**src/rtl/riscv_lsu_if.sv**
```systemverilog
// Data-memory request/ready bus between the load-store unit and memory.
// Signals:
//   req   - access request, held until ready
//   we    - 1 = store, 0 = load
//   be    - byte enables
//   addr  - byte address
//   wd    - lane-replicated store data
//   rd    - read data, valid while ready = 1
//   ready - access complete
// Modports: master (load-store unit), slave (memory).
interface riscv_lsu_if;
  logic        req;
  logic        we;
  logic [3:0]  be;
  logic [31:0] addr;
  logic [31:0] wd;
  logic [31:0] rd;
  logic        ready;

  modport master (output req, we, be, addr, wd, input rd, ready);
  modport slave  (input req, we, be, addr, wd, output rd, ready);
endinterface

```
**src/rtl/riscv_lsu.sv**
```systemverilog
// Load-store unit for the single-issue RISC-V core.
// Takes the decoder's request controls, the ALU-computed address and the rs2
// data. It issues the access on the data-memory bus and stalls the core until
// the access completes. It also formats store lanes and byte enables, and
// extends load data for writeback.
// Ports:
//   clk, rst        - clock, synchronous active-high reset
//   core_req/we     - access request, 1 = store
//   core_size       - 0 B, 1 H, 2 W, 4 BU, 5 HU
//   core_addr/wd    - byte address, store data
//   core_rd         - extended load data, valid in the completion cycle
//   core_stall      - hold PC and pipeline
//   access_fault    - misaligned address or unsupported size, nothing issued
//   bus_error       - one-cycle pulse when the memory times out
//   mem             - data-memory bus (master side)
module riscv_lsu #(
  parameter int unsigned TIMEOUT_CYCLES = 255
) (
  input  logic               clk,
  input  logic               rst,
  input  logic               core_req,
  input  logic               core_we,
  input  logic [2:0]         core_size,
  input  logic [31:0]        core_addr,
  input  logic [31:0]        core_wd,
  output logic [31:0]        core_rd,
  output logic               core_stall,
  output logic               access_fault,
  output logic               bus_error,
  riscv_lsu_if.master        mem
);

  localparam int unsigned CNT_W = (TIMEOUT_CYCLES > 0) ? $clog2(TIMEOUT_CYCLES + 1) : 1;

  typedef enum logic {
    S_IDLE,
    S_WAIT
  } state_t;

  state_t           state_q, state_d;
  logic [CNT_W-1:0] cnt_q, cnt_d;
  logic [1:0]       addr_q, addr_d;
  logic [2:0]       size_q, size_d;
  logic             we_q, we_d;
  logic             fault_c;

  // Unsupported size codes fault regardless of address.
  function automatic logic size_bad(input logic [2:0] s, input logic [1:0] a);
    case (s)
      3'd0, 3'd4: size_bad = 1'b0;
      3'd1, 3'd5: size_bad = a[0];
      3'd2:       size_bad = (a != 2'b00);
      default:    size_bad = 1'b1;
    endcase
  endfunction

  function automatic logic [3:0] be_of(input logic [1:0] s, input logic [1:0] a);
    case (s)
      2'd0:    be_of = 4'b0001 << a;
      2'd1:    be_of = 4'b0011 << {a[1], 1'b0};
      default: be_of = 4'b1111;
    endcase
  endfunction

  function automatic logic [31:0] wd_of(input logic [1:0] s, input logic [31:0] wd);
    case (s)
      2'd0:    wd_of = {4{wd[7:0]}};
      2'd1:    wd_of = {2{wd[15:0]}};
      default: wd_of = wd;
    endcase
  endfunction

  // Lane extraction uses the latched low address bits.
  function automatic logic [31:0] rd_of(input logic [2:0] s, input logic [1:0] a,
                                        input logic [31:0] rd);
    logic [7:0]  b;
    logic [15:0] h;
    b = rd[{a, 3'b000} +: 8];
    h = a[1] ? rd[31:16] : rd[15:0];
    case (s)
      3'd0:    rd_of = {{24{b[7]}}, b};
      3'd4:    rd_of = {24'd0, b};
      3'd1:    rd_of = {{16{h[15]}}, h};
      3'd5:    rd_of = {16'd0, h};
      default: rd_of = rd;
    endcase
  endfunction

  assign fault_c = core_req && size_bad(core_size, core_addr[1:0]);

  // State and latched access attributes.
  always_ff @(posedge clk) begin
    if (rst) begin
      state_q <= S_IDLE;
      cnt_q   <= '0;
      addr_q  <= '0;
      size_q  <= '0;
      we_q    <= 1'b0;
    end else begin
      state_q <= state_d;
      cnt_q   <= cnt_d;
      addr_q  <= addr_d;
      size_q  <= size_d;
      we_q    <= we_d;
    end
  end

  // Next-state and bus/core outputs; everything is held quiet during reset.
  always_comb begin
    state_d      = state_q;
    cnt_d        = cnt_q;
    addr_d       = addr_q;
    size_d       = size_q;
    we_d         = we_q;
    mem.req      = 1'b0;
    mem.we       = 1'b0;
    mem.be       = 4'b0000;
    mem.addr     = core_addr;
    mem.wd       = core_wd;
    core_rd      = 32'd0;
    core_stall   = 1'b0;
    access_fault = 1'b0;
    bus_error    = 1'b0;

    if (!rst) begin
      case (state_q)
        S_IDLE: begin
          if (fault_c) begin
            access_fault = 1'b1;
          end else if (core_req) begin
            mem.req    = 1'b1;
            mem.we     = core_we;
            mem.be     = be_of(core_size[1:0], core_addr[1:0]);
            mem.wd     = wd_of(core_size[1:0], core_wd);
            core_stall = 1'b1;
            addr_d     = core_addr[1:0];
            size_d     = core_size;
            we_d       = core_we;
            cnt_d      = '0;
            state_d    = S_WAIT;
          end
        end
        S_WAIT: begin
          mem.req = 1'b1;
          mem.we  = we_q;
          mem.be  = be_of(size_q[1:0], addr_q);
          mem.wd  = wd_of(size_q[1:0], core_wd);
          // A ready arriving in the timeout cycle still completes the access.
          if (mem.ready) begin
            core_rd = rd_of(size_q, addr_q, mem.rd);
            state_d = S_IDLE;
          end else if ((TIMEOUT_CYCLES != 0) && (cnt_q == CNT_W'(TIMEOUT_CYCLES))) begin
            bus_error = 1'b1;
            cnt_d     = '0;
            state_d   = S_IDLE;
          end else begin
            core_stall = 1'b1;
            cnt_d      = cnt_q + CNT_W'(1);
          end
        end
        default: state_d = S_IDLE;
      endcase
    end
  end

endmodule

```
**src/flat_wrapper.sv**
```systemverilog
// flat-port wrapper written by rule: the top's interface ports become plain ports
module riscv_lsu_flat 
#(
  parameter int unsigned TIMEOUT_CYCLES = 255
)
  (clk, rst, core_req, core_we, core_size, core_addr, core_wd, core_rd, core_stall, access_fault, bus_error, mem_req, mem_we, mem_be, mem_addr, mem_wd, mem_rd, mem_ready);
  riscv_lsu_if mem_i ();
  input  logic clk;
  input  logic rst;
  input  logic core_req;
  input  logic core_we;
  input  logic [2:0] core_size;
  input  logic [31:0] core_addr;
  input  logic [31:0] core_wd;
  output logic [31:0] core_rd;
  output logic core_stall;
  output logic access_fault;
  output logic bus_error;
  output wire logic [$bits(mem_i.req)-1:0] mem_req;
  output wire logic [$bits(mem_i.we)-1:0] mem_we;
  output wire logic [$bits(mem_i.be)-1:0] mem_be;
  output wire logic [$bits(mem_i.addr)-1:0] mem_addr;
  output wire logic [$bits(mem_i.wd)-1:0] mem_wd;
  input wire logic [$bits(mem_i.rd)-1:0] mem_rd;
  input wire logic [$bits(mem_i.ready)-1:0] mem_ready;
  assign mem_req = mem_i.req;
  assign mem_we = mem_i.we;
  assign mem_be = mem_i.be;
  assign mem_addr = mem_i.addr;
  assign mem_wd = mem_i.wd;
  assign mem_i.rd = mem_rd;
  assign mem_i.ready = mem_ready;
  riscv_lsu #(.TIMEOUT_CYCLES(TIMEOUT_CYCLES)) u_core (.clk(clk), .rst(rst), .core_req(core_req), .core_we(core_we), .core_size(core_size), .core_addr(core_addr), .core_wd(core_wd), .core_rd(core_rd), .core_stall(core_stall), .access_fault(access_fault), .bus_error(bus_error), .mem(mem_i));
endmodule
```
**config.mk**
```make
export PLATFORM = ihp-sg13g2
export DESIGN_NAME = riscv_lsu_flat
export DESIGN_NICKNAME = d
export VERILOG_FILES = /design/src/rtl/riscv_lsu_if.sv /design/src/rtl/riscv_lsu.sv /design/src/flat_wrapper.sv
export SDC_FILE = /design/constraint.sdc
export NUM_CORES = 1
export LEC_CHECK = 0
export BUFFER_PORTS_ARGS = -buffer_cell sg13g2_buf_4
export CAP_MARGIN = 15
export CORE_MARGIN = 20
export CORE_UTILIZATION = 35
export CTS_CLUSTER_SIZE = 8
export DETAILED_ROUTE_END_ITERATION = 10
export PLACE_DENSITY = 0.76
export SKIP_LAST_GASP = 1
export SLEW_MARGIN = 10
export SYNTH_ARGS = -nofsm -noshare
export SYNTH_HDL_FRONTEND = slang
export SYNTH_SLANG_ARGS = --single-unit
```
**constraint.sdc**
```tcl
create_clock -name clk -period 2.1 [get_ports clk]
set_clock_uncertainty 0.15 [all_clocks]
set_input_delay 0.105 -clock clk [delete_from_list [all_inputs] [get_ports clk]]
set_output_delay 0.105 -clock clk [all_outputs]
set_load 0.03 [all_outputs]
```
==> impl_metrics.ini, run 1 <==
[detailed_routing]
first_iter_violations = 133
drcViolationCount = 0
dr_total_vias = 2900
wl_per_cell_um = 28.3
via_per_inst = 5.86
ant_nets = 0
wl_um = 14000
firstDrtPassIters = 6

[floorplan]
num_tap_cells = 0
pin_count = 209
die_h_um = 150
coreArea_sq_um = 11600
fp.dieW_um = 150
dieArea_sq_um = 22400
num_rows = 28
start_util_pct = 36.4

[setup_path]
crit_path_max_incr_delay_ps = 360
cp_cell_sequence = dlygate4sd3_1 -> buf_4 -> nand2b_2 -> or4_1 -> nor4_2 -> buf_1 -> buf_1 -> a21o_1 -> buf_4
r2r_setup_slack_ps = 750
start_kind = primary input
path_max_fanout = 8
cp.required_ps = 1850
reg2reg_from = u_core.state_q
crit_start = rst
crit_path_top_delay_cell = dlygate4sd3_1
arrival_ps = 1640
timing.rr.end = u_core.size_q[2]
path_class = primary input to primary output
end_kind = primary output
rr_worst_depth = 6

[cts]
numCtsBuffers = 5
hold_buffers = 2
path_clk_slew_ps = 30
root_buffer = buf_4
insertion_delay_ps = 180
cts_tree = built
numClockSinks = 15
cts_setup_buffers = 0
h-tree-depth = 2
cts-resized-gates = 0
cts.path.max_buffers = 2

[finish]
drive_gt1_share_pct = 32.5
fin_area_sq_um = 6220
layout_common_cells = buf_4 (153), o21ai_1 (49), mux2_1 (29), a21oi_1 (27), inv_1 (26)
post_layout_nonfiller_instances = 495
syn2layout_area_growth_pct = 47.6
diodes = 0
final_net_count = 600
final_common_cell = buf_4

[outcome]
status = completed

[global_route]
grt_use_total_pct = 8.24
grt_max_degree = 9
use_metal2_pct = 19.7
grt_overflow = 0
grt_pass1_wl_um = 20700
grt_busiest_layer = Metal2
use_metal3_pct = 13.7
antenna_found_initial = 0
metal4_usage_pct = 0.293
grt_pass1_vias = 2985

[timing]
setup_viol = 0
setup_tns_ps = 0
maxSlewViolCount = 0
max_freq_mhz = 526
tightest_slew_ps = 447
period_needed_ps = 1900
drv_fanout = 0
max_slew_margin_pct = 82.2
rsz0062_at_grt = no
finalCritPeriodShare_pct = 90.5
hold_violations = 0

[pwr]
switching_power_uw = 266
p_int_uw = 679
ir_worst_vdd_mv = 3.22
p_seq_share_pct = 42.3
pwr-share-comb_pct = 41.7
netSwitchingFraction_pct = 28.1
p_leak_uw = 0.379
powerDensity_nw_per_um2 = 152
pwr-share-clk_pct = 16.1

[place]
place_area_sq_um = 6110
numPortBuffers = 148
dp_hpwl_um = 12500
dp.cells = 487
gp_congestion = 0.545

[logic_synthesis]
ys_ff_latch = 15
syn_inst = 365
yosys-top-cells-area = dfrbpq_1 (17%), mux2_1 (12%), o21ai_1 (11%)
synth_top_area_cell = dfrbpq_1
ys_warn_count = 1
synth_ff_type = dfrbpq_1
netlist_area_sq_um = 4210
synthDistinctLibCells = 33
synth_top_area_share_pct = 17.4
synth-seq-area-share_pct = 17.4
syn-mean-instance-area_sq_um = 11.5

[min_path]
min_from = core_size[2]
hold_path_depth = 4
hp-class = primary input to flip-flop
hold_end = u_core.size_q[1]

[flow_run]
max_cap_viol_count = 0
-- power groups by stage --
| stage | clock network [uW] | registers (uW) | logic, uW |
|---|---|---|---|
| 2_1_floorplan | 0 | 400 | 245 |
| 3_3_place_gp | 0 | 403 | 386 |
| 3_5_place_dp | 0 | 404 | 391 |
| 4_1_cts | 158 | 399 | 395 |
| 5_1_grt | 168 | 400 | 420 |
| 6_report | 152 | 400 | 394 |
-- state kept, by name, summed over array words and instances (netlist names) --
| signal | flops |
|---|---|
| u_core.size_q | 3 |
| u_core.cnt_q | 8 |
| u_core.addr_q | 2 |
| u_core.state_q | 1 |
| u_core.we_q | 1 |
-- worst max-delay path: cells and delay by family --
kind / cells / cell delay [ps]
buf+inv: 5 / 940
simple gates: 3 / 480
compound gates: 1 / 120
-- logic make-up (layout without fill, tap and decap cells) --
kind of cell	Yosys count	count (layout)	synth area share, %
multiplexers	29	29	12.5
other	1	15	0.172
XOR/XNOR	7	7	2.41
AND/OR/NAND/NOR	127	127	29.0
buffers and inverters	88	204	15.6
AO/OA/AOI/OAI	98	98	22.9
flip-flops	15	15	17.4
-- routing by layer --
layer / up-vias / wire length, um
Metal5: - / 0
Metal4: 0 / 492
Metal3: 95 / 6650
Metal2: 1325 / 6870
Metal1: 1480 / -
-- through the flow --
stage                     total power (uW)  setup slack, ps  hold WS [ps]  utilization (%)
after floorplan                        645              756          85.1                -
after global placement                 789              553          60.1             52.7
after detailed placement               795              468          60.1             52.7
after CTS                              952              199          17.6             53.7
after global routing                   988             90.5          33.4             53.7
final                                  945              200          28.4             53.7
-- area by class of cell --
type	instances	area, sq um
tie	15	109
sequential	15	735
clock buffer	5	72.6
multi-input combinational	261	2810
timing repair buffer	173	2350
inverter	25	136
fill	704	5360
clock inverter	1	5.44
-- cells in the mapped netlist (8+ instances only) --
library cell  count
nor3_1           17
nand3b_1         14
inv_1            25
buf_1            52
dfrbpq_1         15
a21oi_1          27
o21ai_1          49
a21o_1           18
mux2_1           29
buf_2             8
nand2_1          16
nor2_1           22
and2_1            8
nand3_1          11
nand2b_1         10
-- how the worst max path moves through the flow --
stage,cells past startpoint,slack (ps),endpoint
2_1_floorplan,6,760,core_rd[4]
4_1_cts,9,200,core_rd[25]
5_1_grt,9,90,core_rd[25]
3_5_place_dp,8,470,core_rd[25]
6_report,9,200,core_rd[25]
3_3_place_gp,8,550,core_rd[30]
Power figures use the tool's default switching activity.
==> run 2, diff against run 1 <==
Settings changed: ABC_AREA set to 1, ABC_CLOCK_PERIOD_IN_PS set to 2100, CORE_UTILIZATION 35 to 29, PLACE_DENSITY 0.76 to 0.65.
==> run 2 against run 1 <==
First-iteration DRC count grew 26%. Via count increased by 15%. Cell area is 7.1% higher. Combinational power grew 22%. Sequential power grew 1%. Non-clock buffer count increased by 1. Global-route usage down 0.68 points. Largest power group is now combinational logic. Highest routed layer unchanged. Final cell count rose by 23%. Clock power up 7%. Sequential cell count is the same. Maximum frequency is 7.1% higher.
==> impl_metrics.ini, run 2 <==
[timing]
tightest_slew_ps = 356
max_slew_margin_pct = 85.8
setup_viol = 0
hold_violations = 0
setup_tns_ps = 0
drv_fanout = 0
finalCritPeriodShare_pct = 84.5
maxSlewViolCount = 0
max_freq_mhz = 564
period_needed_ps = 1770
rsz0062_at_grt = no

[detailed_routing]
wl_um = 15800
wl_metal4_um = 395
first_iter_violations = 167
dr_wl_metal3_um = 7120
dr_total_vias = 3341
wl_per_cell_um = 25.9
firstDrtPassIters = 4
metal2_length_um = 8290
ant_nets = 0
drcViolationCount = 0
via_per_inst = 5.47

[logic_synthesis]
synth_comb_area_leader = simple AND/OR/NAND/NOR gates
synth_compound_area_share_pct = 24.9
netlist_area_sq_um = 4530
yosys.area_share.simple_pct = 39.8
synth_top_area_cell = dfrbpq_1
yosys.area_share.xor_xnor_pct = 0
yosys-top-cells-count = nand2_1 (99), inv_1 (68), o21ai_1 (53)
syn_inst = 470
synth_most_common_cell = nand2_1
synth-seq-area-share_pct = 16.2
syn-mean-instance-area_sq_um = 9.64
synthDistinctLibCells = 26
ys_ff_latch = 15
ys_warn_count = 1
synth_top_area_share_pct = 16.2
yosys-top-cells-area = dfrbpq_1 (16%), nand2_1 (16%), o21ai_1 (11%)
synth_ff_type = dfrbpq_1
muxShareOfSynthArea_pct = 0

[finish]
diodes = 0
largest_reg_flops = 8
final_net_count = 716
fin_util_pct = 44.1
reg.largest.list = u_core.cnt_q (8), u_core.size_q (3), u_core.addr_q (2)
final_common_cell = buf_4
layout_common_cells = buf_4 (153), nand2_1 (99), inv_1 (69), o21ai_1 (53), a21oi_1 (40)
top_register = u_core.cnt_q
syn2layout_area_growth_pct = 47.0
drive_gt1_share_pct = 31.1
num-fill-cells = 985

[pwr]
p_int_uw = 692
ir_worst_vdd_mv = 2.90
p_seq_share_pct = 38.7
netSwitchingFraction_pct = 33.8
p_leak_uw = 0.569
pwr-share-clk_pct = 15.5
pwr-share-comb_pct = 45.8
powerDensity_nw_per_um2 = 157
switching_power_uw = 354

[floorplan]
num_rows = 32
pin_count = 209
fp.dieW_um = 165
dieArea_sq_um = 27200
num_tap_cells = 0
die_h_um = 165
start_util_pct = 30.0
coreArea_sq_um = 15100

[outcome]
status = completed

[setup_path]
path_max_fanout = 8
reg2reg_from = u_core.state_q
timing.rr.end = u_core.size_q[1]
arrival_ps = 1520
end_kind = primary output
start_kind = flip-flop
cp.required_ps = 1850
r2r_setup_slack_ps = 640
path_class = flip-flop to primary output
rr_worst_depth = 6
crit_start = u_core.state_q

[global_route]
grt_use_total_pct = 7.55
grt_pass1_vias = 3378
antenna_found_initial = 0
grt_max_degree = 9
grt_overflow = 0
grt_pass1_wl_um = 23200

[min_path]
hold_end = u_core.addr_q[0]
hp-class = primary input to flip-flop
hold_path_depth = 3
min_from = core_addr[0]

[cts]
cts.path.max_buffers = 2
cts_tree = built
h-tree-depth = 2
insertion_delay_ps = 180
numClockSinks = 15
root_buffer = buf_4
numCtsBuffers = 5
path_clk_slew_ps = 40

[place]
gp_congestion = 0.528
numPortBuffers = 148
dp_hpwl_um = 13800

[flow_run]
max_cap_viol_count = 0
## run 2: changes by cell type after synthesis, sizes merged, moves of 7 or more
cell / delta
a21o: -18
and2: -8
a21oi: +14
nand2: +86
a22oi: +22
xor2: -7
nor2b: +14
nor2: +8
buf: -10
nand3b: -14
inv: +49
mux2: -29
## run 2: worst max-delay path by stage
stage	end	slack (ps)	depth (start not counted)
2_1_floorplan	core_rd[16]	800	6
3_3_place_gp	mem_wd[23]	620	9
4_1_cts	mem_wd[21]	330	9
5_1_grt	mem_wd[21]	170	9
3_5_place_dp	mem_wd[21]	550	9
6_report	mem_wd[21]	330	9
## run 2: cell families after synthesis
kind of cell	count (synthesis)
AND/OR/NAND/NOR	208
buffers and inverters	127
AO/OA/AOI/OAI	119
flip-flops	15
other	1
## run 2: critical path, stage by stage (launching register included)
cell,delay [ps]
dfrbpq_1,280
inv_2,110
nor2_1,160
nand2b_1,90
nand2_1,70
buf_1,160
buf_1,180
nand2_1,90
o21ai_1,60
buf_4,140
## run 2: area by class of cell
type / instances / area (sq um) / area share [%]
multi-input cells: 327 / 2930 / 44.0
repair buffers: 174 / 2380 / 35.8
flip-flops and latches: 15 / 735 / 11.0
inverters: 74 / 425 / 6.38
tie cells: 15 / 109 / 1.63
clock buffers: 5 / 72.6 / 1.09
clock inverters: 1 / 5.44 / 0.0817
## run 2: per-stage QoR
step / setup WS (ps) / hold WS, ps / cell area, sq um / cells / power, uW
finish: 327 / 6.91 / 6660 / 611 / 1050
detailed placement: 545 / 60.1 / 6500 / 600 / 881
global route: 167 / 19.7 / 6660 / 611 / 1100
global placement: 620 / 60.1 / 6500 / 600 / 877
CTS: 332 / 1.33 / 6660 / 611 / 1050
floorplan: 795 / 58.1 / 4630 / 484 / 701
## run 2: what timing repair did
action,CTS,global route
hold buffers,5,0
hold endpoints to repair,4,0
setup buffers,0,0
resized for setup,0,0
## run 2: power groups by stage
| stage | combinational [uW] | clock [uW] | sequential, uW |
|---|---|---|---|
| 2_1_floorplan | 293 | 0 | 407 |
| 3_3_place_gp | 468 | 0 | 409 |
| 3_5_place_dp | 472 | 0 | 409 |
| 4_1_cts | 479 | 166 | 405 |
| 5_1_grt | 518 | 176 | 406 |
| 6_report | 479 | 163 | 405 |
## run 2: per-layer routing
metal,part of all wire [%],track usage [%]
Metal5,0,0
Metal2,52,18.6
Metal3,45,12.1
Metal4,2.5,0.203
